$ cat src/rtl/scan_sum_display.sv
// rtl/scan_sum_display.sv - switch adder with registered LED sum and multiplexed digit scanner
// Optional digit blanking at the end of each slot: define SCAN_SUM_BLANK_EN.
module scan_sum_display #(
  parameter int NUM_CH       = 2,
  parameter int W            = 4,
  parameter int SCAN_DIV     = 4,
  parameter int BLANK_CYCLES = 1
) (
  input  logic                          clk,
  input  logic                          reset,
  input  logic [NUM_CH*W-1:0]           sw,
  input  logic                          sample,
  output logic [W+$clog2(NUM_CH)-1:0]   leds,
  output logic                          sum_valid,
  output logic [NUM_CH-1:0]             digit_en,
  output logic [3:0]                    digit_val
);

  localparam int SW = W + $clog2(NUM_CH);
  localparam int CW = $clog2(SCAN_DIV);
  localparam int IW = $clog2(NUM_CH);

  logic [CW-1:0]     cnt;
  logic [IW-1:0]     idx;
  logic              cnt_wrap;
  logic [SW-1:0]     total;
  logic [W-1:0]      cur_ch;
  logic [NUM_CH-1:0] en_next;

  assign cnt_wrap = (cnt == CW'(SCAN_DIV - 1));

  // Sum is formed at SW bits so NUM_CH full-scale channels can never overflow.
  always_comb begin
    total = '0;
    for (int k = 0; k < NUM_CH; k++) begin
      total = total + SW'(sw[k*W +: W]);
    end
  end

  always_comb begin
    cur_ch = '0;
    for (int k = 0; k < NUM_CH; k++) begin
      if (idx == IW'(k)) begin
        cur_ch = sw[k*W +: W];
      end
    end
  end

  always_comb begin
    en_next = ~(NUM_CH'(1) << idx);
`ifdef SCAN_SUM_BLANK_EN
    if (cnt >= CW'(SCAN_DIV - BLANK_CYCLES)) begin
      en_next = '1;
    end
`endif
  end

  always_ff @(posedge clk) begin
    if (reset) begin
      cnt       <= '0;
      idx       <= '0;
      leds      <= '0;
      sum_valid <= 1'b0;
      digit_en  <= '1;
      digit_val <= '0;
    end else begin
      cnt <= cnt_wrap ? '0 : cnt + CW'(1);
      if (cnt_wrap) begin
        idx <= (idx == IW'(NUM_CH - 1)) ? '0 : idx + IW'(1);
      end
      // Display outputs are driven from the pre-edge slot state, one cycle behind it.
      digit_en  <= en_next;
      digit_val <= 4'(cur_ch);
      if (sample) begin
        leds      <= total;
        sum_valid <= 1'b1;
      end
    end
  end

endmodule

$ cat config.mk
export PLATFORM = asap7
export DESIGN_NAME = scan_sum_display
export DESIGN_NICKNAME = d
export VERILOG_FILES = /design/src/rtl/scan_sum_display.sv
export SDC_FILE = /design/constraint.sdc
export NUM_CORES = 1
export LEC_CHECK = 0
export ABC_AREA = 1
export BUFFER_PORTS_ARGS = -buffer_cell BUFx2_ASAP7_75t_R
export CAP_MARGIN = 0
export CORE_MARGIN = 1.2
export CORE_UTILIZATION = 46
export CORNER = WC
export DETAILED_ROUTE_END_ITERATION = 8
export PLACE_DENSITY = 0.77
export SLEW_MARGIN = 20
export SYNTH_ARGS = -nofsm -noshare
export SYNTH_HDL_FRONTEND = slang
export SYNTH_SLANG_ARGS = --single-unit
$ cat constraint.sdc
# times in ps, capacitances in fF
create_clock -name clk -period 224 [get_ports clk]
set_input_delay 11.2 -clock clk [delete_from_list [all_inputs] [get_ports clk]]
set_output_delay 11.2 -clock clk [all_outputs]
set_load 5 [all_outputs]
After elaboration in Yosys (flattened, before gate mapping)

Index checks and enable logic that the tools add are counted.

Logic and storage cells: 15
Bits in registers: 15
Input port bits: 11
Output and inout bits: 12

Reductions and logical operators: 1
Eq/ne operators: 1
Shift-type cells: 1
Bitwise operators: 1
Add/sub/neg operators: 3
Muxes and demuxes: 2

Operator list:

| operator              | count |
|---|---|
| $add A4 B4 Y5         | 1 |
| $mux W4               | 1 |
| $add A2 B1 Y2 const B | 1 |
| $eq A2 B2 Y1 const B  | 1 |
| $not A2 Y2            | 1 |
| $reduce_or A2 Y1      | 1 |
| $shl A1 B1 Y2 const A | 1 |
| $add A1 B1 Y1 const B | 1 |
| $mux W1               | 1 |

Longest topological paths before layout

Gate-level depths: netlist of the first run.

Word-level depth: 2
Depth in mapped cells: 6
Depth with buffers taken out: 6

Worst setup path after synthesis of the first run

Ideal clock, no wire load.

Path kind: reg-to-reg
Start point: reg, netlist name leds[0]
End point: reg leds[0]
Cell stages (with the launch flop): 4
Path buffers: 0
Data required time: 195.5 ps
Clock period less this slack: 222.6 ps
Slack: 1.4 ps
Data arrival time: 194.2 ps
Setup time: 28.5 ps
Cell sequence: DFFHQNx1 -> INVx1 -> OA21x2 -> OA21x2

RTL lines:

| what                 | line | source |
|---|---|---|
| to (signal assigned) | 75   | `leds <= total;` |
| to (decl)            | 13   | `output logic [W+$clog2(NUM_CH)-1:0] leds,` |

Final worst setup path of the first run

Start point: reg leds[3]
End point: out leds[3]

No word-level cell between the ends.

==> impl_metrics.ini, run 1 <==
[drt]
wl_per_cell_um = 1.08
initialDrtViolationCount = 13
drc = 0
first_pass_iters = 2
antenna_left = 0
vias = 750
avgViaCountPerCell = 4.87
routed_wirelength_um = 166

[setup_path]
critPathKind = reg2out
reg2reg_depth = 4
rr_endpoint = leds[4]
cp_max_fo = 2
cp.arrival_ps = 206
reg2reg_slack_ps = 9
r2r_start = leds[4]
worst_setup_path_end_kind = output port
startpoint_type = register
crit_required_ps = 213

[global_route]
gr-total-overflow = 0
grt_pass1_wl_um = 299
grt_max_degree = 10
grt_pass1_vias = 733
grt_usage = 0.0461

[synth]
netlist_instances = 80
syn_nets = 92
synth_seq_cells = 15
synth_cell_types = 17
syn_area_per_cell_um2 = 0.129
ys_warn_count = 1
syn_area_um2 = 10.3
ys_seq_area_frac = 0.425

[sta]
fin_crit_sh = 0.971
finalHoldViolCount = 0
slew_viol_final = 0
relSlewSlack = 0.673
fin_skew_ps = 0.240
setup_viol = 0
hold_slack_ps = 4.17
tightest_slew_ps = 105
fin_ws_ps = 6.53
fmax_mhz = 4600
rsz0062_at_grt = yes
layout_min_cycle_time_ps = 217

[power]
p_seq_frac = 0.438
ir_drop_mv = 5.30
swShare = 0.290
power_frac_comb = 0.289
power.leakage_uw = 0.160
p_int_uw = 117
power.switching_uw = 47.9
p_clk_frac = 0.273
power_per_cell_area_nw_per_um2 = 11400

[placed_design]
io_buffers = 22
postPlaceCellArea_um2 = 13.2
dpl.hpwl_um = 141
placed_cells = 139
pre_cts_slack_ps = -31.2
gp_congestion = 0.458

[clocking]
cts.clk_slew.worst_paths_ps = 40
root_buffer = BUFx2
insertion_delay_ps = 63
cts_sinks = 15
cts-buffers-inserted = 3
cts_buffer_depth = 2
htreeDepth = 1
cts_tree = built

[final_layout]
fin_util = 0.723
num-fill-cells = 114
fin_cells = 154
fin_area_um2 = 14.5
drive_gt1_frac = 0.484
syn2layout_area_growth_pct = 40.9
nets = 135
antenna_cells = 0
final_cell_mix = 36 x BUFx2, 21 x INVx1, 15 x DFFHQNx1
layout_commonest_cell = BUFx2

[outcome]
status = finished clean

[die]
core_um2 = 20.1
io_pins = 23
row_count = 16
start_util = 0.513
die_h_um = 7.13
die_w_um = 7.13
dieArea_um2 = 50.8

[min_path]
worstHoldPathType = in2reg
min_from = sw[1]
worstHoldPathCells = 3
whs_endpoint = leds[1]

[flow_run]
cap_violations = 0
## power groups by stage
| stage | registers [uW] | clock network [uW] | logic [uW] |
|---|---|---|---|
| 2_1_floorplan | 74.5 | 0 | 31.5 |
| 3_3_place_gp | 74.6 | 0 | 43.9 |
| 3_5_place_dp | 74.7 | 0 | 44.3 |
| 4_1_cts | 72.3 | 45.5 | 46.3 |
| 5_1_grt | 72.6 | 47.6 | 50.6 |
| 6_report | 72.3 | 45.2 | 47.7 |
## sequential cells by signal, indices dropped and copies added, names as in the netlist
| register | flops |
|---|---|
| leds | 5 |
| digit_val | 4 |
| cnt | 2 |
| digit_en | 2 |
| idx | 1 |
| sum_valid | 1 |
## what timing repair did
| item | in CTS | in global routing |
|---|---|---|
| hold buffers | 8 | 0 |
| resized for setup | 0 | 7 |
| setup endpoints to repair | 0 | 7 |
| endpoints found under the hold margin | 6 | 0 |
| setup buffers | 0 | 3 |
## cell usage after synthesis (all sizes together)
| cell | number | area share |
|---|---|---|
| AOI21 | 5 | 0.057 |
| XOR2 | 2 | 0.031 |
| NOR3 | 1 | 0.016 |
| OR2 | 1 | 0.0085 |
| INV | 22 | 0.093 |
| AO22 | 4 | 0.051 |
| BUF | 1 | 0.0085 |
| OA21 | 7 | 0.069 |
| XNOR2 | 1 | 0.017 |
| DFFHQN | 15 | 0.42 |
| OAI21 | 2 | 0.023 |
| AO21 | 6 | 0.051 |
| NOR2 | 7 | 0.076 |
| FA | 1 | 0.020 |
| AND2 | 2 | 0.028 |
| NAND2 | 3 | 0.025 |
## per-layer routing
metal,track usage,vias up,wire length [um]
M7,0,-,0
M6,0,0,0
M5,0.0288,0,11
M4,0.0149,13,12
M3,0.0913,35,78
M2,0.0902,376,64
M1,-,326,-
## worst max-delay path, cell delays in order, from the launching register on
cell and delay (ps):
DFFHQNx1 88, INVx1 19, BUFx3 37
## how the worst max path moves through the flow
stage | startpoint | end | slack [ps] | cells after the start
global placement | sw[4] | leds[2] | -29 | 6
global route | leds[3] | leds[3] | -4 | 2
CTS | leds[1] | leds[1] | 0.6 | 2
finish | leds[3] | leds[3] | 7 | 2
floorplan | leds[0] | leds[0] | 1 | 3
detailed placement | sw[4] | leds[2] | -31 | 6
## through the flow
step | setup TNS [ps] | total power (uW)
floorplan | 0 | 106
global placement | -53.8 | 119
detailed placement | -58.6 | 119
CTS | 0 | 164
global route | -8.90 | 171
finish | 0 | 165
## area by class of cell
| type | instances | area, um2 | share of cell area |
|---|---|---|---|
| inverter | 22 | 0.977 | 0.0673 |
| timing repair buffer | 39 | 2.93 | 0.202 |
| multi-input combinational | 42 | 4.87 | 0.336 |
| clock buffer | 4 | 0.423 | 0.0291 |
| tap | 32 | 0.933 | 0.0643 |
| sequential | 15 | 4.37 | 0.302 |
## logic make-up (layout without fill, tap and decap cells)
group,count (synthesis),count (layout),share of synthesized area
compound gates,24,24,0.251
xor+xnor,3,3,0.0482
fa+ha+maj,1,1,0.0198
buf+inv,23,65,0.102
flops,15,15,0.425
simple gates,14,14,0.154
Note: power is estimated with default switching activity, not from simulation.
==> run 2: changes to the inputs <==
--- a/config.mk
+++ b/config.mk
@@ -5,7 +5,7 @@
 export SDC_FILE = /design/constraint.sdc
 export NUM_CORES = 1
 export LEC_CHECK = 0
-export ABC_AREA = 1
+export ABC_CLOCK_PERIOD_IN_PS = 224
 export BUFFER_PORTS_ARGS = -buffer_cell BUFx2_ASAP7_75t_R
 export CAP_MARGIN = 0
 export CORE_MARGIN = 1.2
==> run 2 against run 1 <==
  * The flow now finishes with violations (setup timing)
  * Sequential cell count unchanged
  * Die area up 2.5%
  * Non-clock buffer count up 4
  * Via count up 7.5%
  * Combinational power down 7.1%
  * First-iteration DRC count down 100%
  * Cell area up 2.0%
  * Sequential power down 2.9%
  * Global-route usage down 0.093 points
  * Area after synthesis up 3.8%
  * Fmax down 7.3%
  * Worst hold slack better by 8.7 ps
  * Critical endpoint is now idx
  * Largest cell class unchanged
  * Largest power group unchanged
==> impl_metrics.ini, run 2 <==
[global_route]
gr-total-overflow = 0
grt_usage = 0.0452
grt_pass1_wl_um = 288
grt_pass1_vias = 763
grt_max_degree = 12

[outcome]
violations = setup timing
status = finished with violations

[synth]
synth_most_common_cell = INVx1
netlist_instances = 84
syn_area_per_cell_um2 = 0.127
ys_async_sr_fraction = 0
synthSimpleGateAreaFrac = 0.222
syn_nets = 96
synth_top_area_cell = DFFHQNx1
synth_top_area_frac = 0.409
syn_area_um2 = 10.7
synth_ff_type = DFFHQNx1
synth_area_leaders = DFFHQNx1 41%, AND2x2 9.0%, INVx1 6.5%
ys_warn_count = 1
yosys.area_share.adder = 0.0437
synth_seq_cells = 15
ys_seq_area_frac = 0.409
synth_comb_area_leader = simple AND/OR/NAND/NOR gates
synth_cell_types = 24
synth_compound_gate_area_share = 0.138
synth_xor_xnor_area_share = 0.0764
synthTopCellsByCount = 16 x INVx1, 15 x DFFHQNx1, 11 x AND2x2

[drt]
initialDrtViolationCount = 0
wl_per_cell_um = 1.09
first_pass_iters = 1
route.m4.wl_um = 17
drc = 0
antenna_left = 0
vias = 806
m3_length_um = 81
avgViaCountPerCell = 5.07
routed_wirelength_um = 173
m2_length_um = 66

[final_layout]
largest_registers = leds: 5 flops, digit_val: 4 flops
nets = 138
multi_input_area_um2 = 5.13
num-fill-cells = 122
antenna_cells = 0
final_cell_mix = 39 x BUFx2, 16 x INVx1, 15 x DFFHQNx1
fin_area_um2 = 14.8
fin_util = 0.678
layout_commonest_cell = BUFx2
top_register = leds
syn2layout_area_growth_pct = 38.5
register_area_um2 = 4.37
drive_gt1_frac = 0.592
largest_register_ffs = 5

[setup_path]
crit_chain = BUFx3, OR3x1, AND3x1
reg2reg_slack_ps = -11
critPathKind = reg2reg
cp.arrival_ps = 281
crit_required_ps = 270
r2r_start = idx
worst_setup_path_end_kind = register
rr_endpoint = idx
max_stage_delay_ps = 111
cp.depth = 3
cp_max_fo = 7
cp_slowest_cell = DFFHQNx1
startpoint_type = register
timing.critical_path.buf_inv = 1
reg2reg_depth = 3
path_delay_family = flip-flops

[sta]
layout_min_cycle_time_ps = 235
finalHoldViolCount = 0
hold_slack_ps = 12.9
fin_skew_ps = 2.84
fin_ws_ps = -10.5
fin_crit_sh = 1.05
fmax_mhz = 4260
setup_viol = 6
rsz0062_at_grt = yes
relSlewSlack = 0.745
slew_viol_final = 0
tightest_slew_ps = 81.6

[clocking]
cts.clk_slew.worst_paths_ps = 42
root_buffer = BUFx2
cts_tree = built
cts-buffers-inserted = 3
cts_buffer_depth = 2
insertion_delay_ps = 62
htreeDepth = 1
cts_sinks = 15

[min_path]
worstHoldPathCells = 3
worstHoldPathType = in2reg
min_from = reset
whs_endpoint = digit_en[1]

[power]
ir_drop_mv = 3.81
p_total_uw = 147
power.leakage_uw = 0.171
power_per_cell_area_nw_per_um2 = 9970

[die]
core_um2 = 21.8
start_util = 0.490
die_h_um = 7.22
dieArea_um2 = 52.1
die_w_um = 7.22
row_count = 17
io_pins = 23

[placed_design]
dpl.hpwl_um = 143
io_buffers = 22
postPlaceCellArea_um2 = 13.7
gp_congestion = 0.464

[flow_run]
cap_violations = 0
-- run 2: area by class of cell --
type / count / share of cell area
Tap cell: 34 / 0.0670
Clock buffer: 4 / 0.0197
Timing Repair Buffer: 43 / 0.224
Sequential cell: 15 / 0.296
Inverter: 16 / 0.0473
Multi-Input combinational cell: 47 / 0.347
-- run 2: power breakdown --
| part | switching [uW] | internal [uW] |
|---|---|---|
| clock network | 19.0 | 14.1 |
| logic | 20.5 | 23.6 |
| registers | 2.48 | 67.6 |
-- run 2: metal layers --
layer,vias up,global-route usage,part of all wire
M1,339,-,-
M2,415,0.0812,0.38
M3,38,0.0890,0.47
M4,14,0.0262,0.098
M5,0,0.0261,0.046
M6,0,0,0
M7,-,0,0
-- run 2: worst min-delay path: stages --
cell,delay [ps]
BUFx2,23
BUFx2,32
OR2x2,35
-- run 2: metrics by stage --
stage                     TNS [ps]  worst slack [ps]  std cells
final                        -42.2             -10.5        159
after global routing          -148             -22.1        159
after CTS                    -47.7             -11.0        155
after detailed placement      -181             -50.0        146
after global placement        -150             -45.7        146
after floorplan              -34.9             -34.9         84
-- run 2: cells by family after synthesis --
group / Yosys count
buf+inv: 22
compound gates: 14
simple gates: 25
fa+ha+maj: 3
xor+xnor: 5
flops: 15
-- run 2: timing repair --
item | CTS | global route
pin swaps | 1 | 0
setup buffers | 3 | 4
hold buffers | 2 | 0
endpoints found under the setup margin | 9 | 13
endpoints found under the hold margin | 3 | 0
resized for setup | 4 | 3
cloned | 0 | 0
-- run 2: worst max path at each step --
stage          start      endpoint  slack [ps]
2_1_floorplan  sw[4]       leds[2]         -35
3_3_place_gp   sw[4]       leds[2]         -46
3_5_place_dp   sw[4]       leds[2]         -50
4_1_cts          idx           idx         -11
5_1_grt          idx  digit_val[2]         -22
6_report         idx           idx         -11
==> run 3: changes to the inputs <==
--- a/config.mk
+++ b/config.mk
@@ -12,7 +12,7 @@
 export CORE_UTILIZATION = 46
 export CORNER = WC
 export DETAILED_ROUTE_END_ITERATION = 8
-export PLACE_DENSITY = 0.77
+export PLACE_DENSITY = 0.71
 export SLEW_MARGIN = 20
 export SYNTH_ARGS = -nofsm -noshare
 export SYNTH_HDL_FRONTEND = slang
==> run 3 against run 2 <==
  * The run still ends with setup timing unresolved
  * Via count decreased by 5.8%
  * Critical path depth up 1
  * Fmax rose by 3.5%
  * Cell area up 2.0%
  * Clock power grew 36%
  * Sequential power fell by 0.6%
  * Utilization rose by 1.3 points
  * Critical path type unchanged
  * Critical endpoint is now digit_val[0]
  * Largest power group unchanged
==> impl_metrics.ini, run 3 (same netlist as run 2, synthesis figures left out) <==
[sta]
rsz0062_at_grt = yes
fin_ws_ps = -2.59
fmax_mhz = 4410
fin_crit_sh = 1.01
finalHoldViolCount = 0
setup_viol = 3
fin_skew_ps = 3.53
layout_min_cycle_time_ps = 227
tightest_slew_ps = 73.4
relSlewSlack = 0.771
slew_viol_final = 0

[drt]
antenna_left = 0
route.m4.wl_um = 16
first_pass_iters = 2
vias = 759
drc = 0
m2_length_um = 68
routed_wirelength_um = 168
m3_length_um = 73
wl_per_cell_um = 1.05
avgViaCountPerCell = 4.74
initialDrtViolationCount = 11

[global_route]
grt_pass1_wl_um = 290
grt_max_degree = 10
grt_usage = 0.0428
grt_pass1_vias = 757
gr-total-overflow = 0

[outcome]
violations = setup timing
status = finished with violations

[power]
p_int_uw = 117
power.leakage_uw = 0.178
power.switching_uw = 42.8
p_seq_frac = 0.436
p_clk_frac = 0.282
power_frac_comb = 0.283
ir_drop_mv = 4.73
swShare = 0.267
power_per_cell_area_nw_per_um2 = 10600

[final_layout]
drive_gt1_frac = 0.595
syn2layout_area_growth_pct = 41.2
fin_area_um2 = 15.1
register_area_um2 = 4.37
nets = 139
largest_register_ffs = 5
num-fill-cells = 119
antenna_cells = 0
largest_registers = leds: 5 flops, digit_val: 4 flops
fin_util = 0.692
final_cell_mix = 37 x BUFx2, 16 x INVx1, 15 x DFFHQNx1
multi_input_area_um2 = 5.25
layout_commonest_cell = BUFx2
top_register = leds

[setup_path]
cp_max_fo = 4
r2r_start = idx
timing.critical_path.buf_inv = 1
cp_common_cell = AND2x2
reg2reg_depth = 4
worst_setup_path_end_kind = register
crit_required_ps = 272
cp.depth = 4
crit_chain = BUFx3, AND2x2, AO21x1, AND2x2
cp.arrival_ps = 275
cp_slowest_cell = DFFHQNx1
max_stage_delay_ps = 93
startpoint_type = register
critPathLaunch = idx
path_delay_family = flip-flops
critPathKind = reg2reg

[clocking]
htreeDepth = 1
root_buffer = BUFx2
insertion_delay_ps = 62
cts-buffers-inserted = 3
cts_tree = built
cts_sinks = 15
cts_buffer_depth = 2
cts.clk_slew.worst_paths_ps = 43

[die]
core_um2 = 21.8
dieArea_um2 = 52.1
row_count = 17
die_h_um = 7.22
io_pins = 23
die_w_um = 7.22
start_util = 0.490

[min_path]
min_from = reset
worstHoldPathCells = 3
worstHoldPathType = in2reg

[placed_design]
io_buffers = 22
postPlaceCellArea_um2 = 13.8
dpl.hpwl_um = 141
gp_congestion = 0.459

[flow_run]
cap_violations = 0
-- run 3: power by group through the flow --
stage / Clock [uW] / Combinational, uW / Sequential (uW)
finish: 45.1 / 45.3 / 69.8
global route: 48.5 / 47.6 / 70.1
CTS: 45.6 / 42.8 / 69.8
detailed placement: 0 / 41.0 / 72.4
global placement: 0 / 40.8 / 72.3
floorplan: 0 / 30.2 / 72.0
-- run 3: final cells by class --
class | count | area share
Inverter | 16 | 0.0464
Clock buffer | 4 | 0.0280
Timing Repair Buffer | 44 | 0.222
Multi-Input combinational cell | 47 | 0.348
Tap cell | 34 | 0.0657
Sequential cell | 15 | 0.290
-- run 3: timing repair --
action,4_1_cts,5_1_grt
pin swaps,0,2
gates resized for setup,2,8
setup buffers,3,4
endpoints found under the setup margin,6,12
hold buffers,2,0
endpoints found under the hold margin,3,0
-- run 3: stage by stage --
stage	TNS [ps]	worst slack [ps]	hold slack [ps]	cells	total power (uW)
CTS	-5.61	-3.60	11.9	156	158
global route	-49.6	-11.1	9.45	160	166
finish	-3.96	-2.59	12.1	160	160
floorplan	-34.9	-34.9	27.6	84	102
detailed placement	-116	-50.3	61.2	147	113
global placement	-105	-45.9	60.9	147	113
-- run 3: worst paths after layout --
check	slack (ps)	end
worst min-delay path	12	digit_en[1]
worst min register to register	109	idx
worst max-delay path	-3	digit_val[0]
worst max register to register	-3	digit_val[0]
-- run 3: worst reg2reg max path: cells and delay by family (launching register included) --
family          cells  stage delay [ps]
buf+inv             1               39
flops               1               93
compound gates      1               22
simple gates        2               58
-- run 3: per-layer routing --
| metal | share of wire | vias up | track usage |
|---|---|---|---|
| M1 | - | 341 | - |
| M2 | 0.40 | 373 | 0.0901 |
| M3 | 0.43 | 35 | 0.0797 |
| M4 | 0.095 | 10 | 0.0213 |
| M5 | 0.054 | 0 | 0.0193 |
| M6 | 0 | 0 | 0 |
| M7 | 0 | - | 0 |
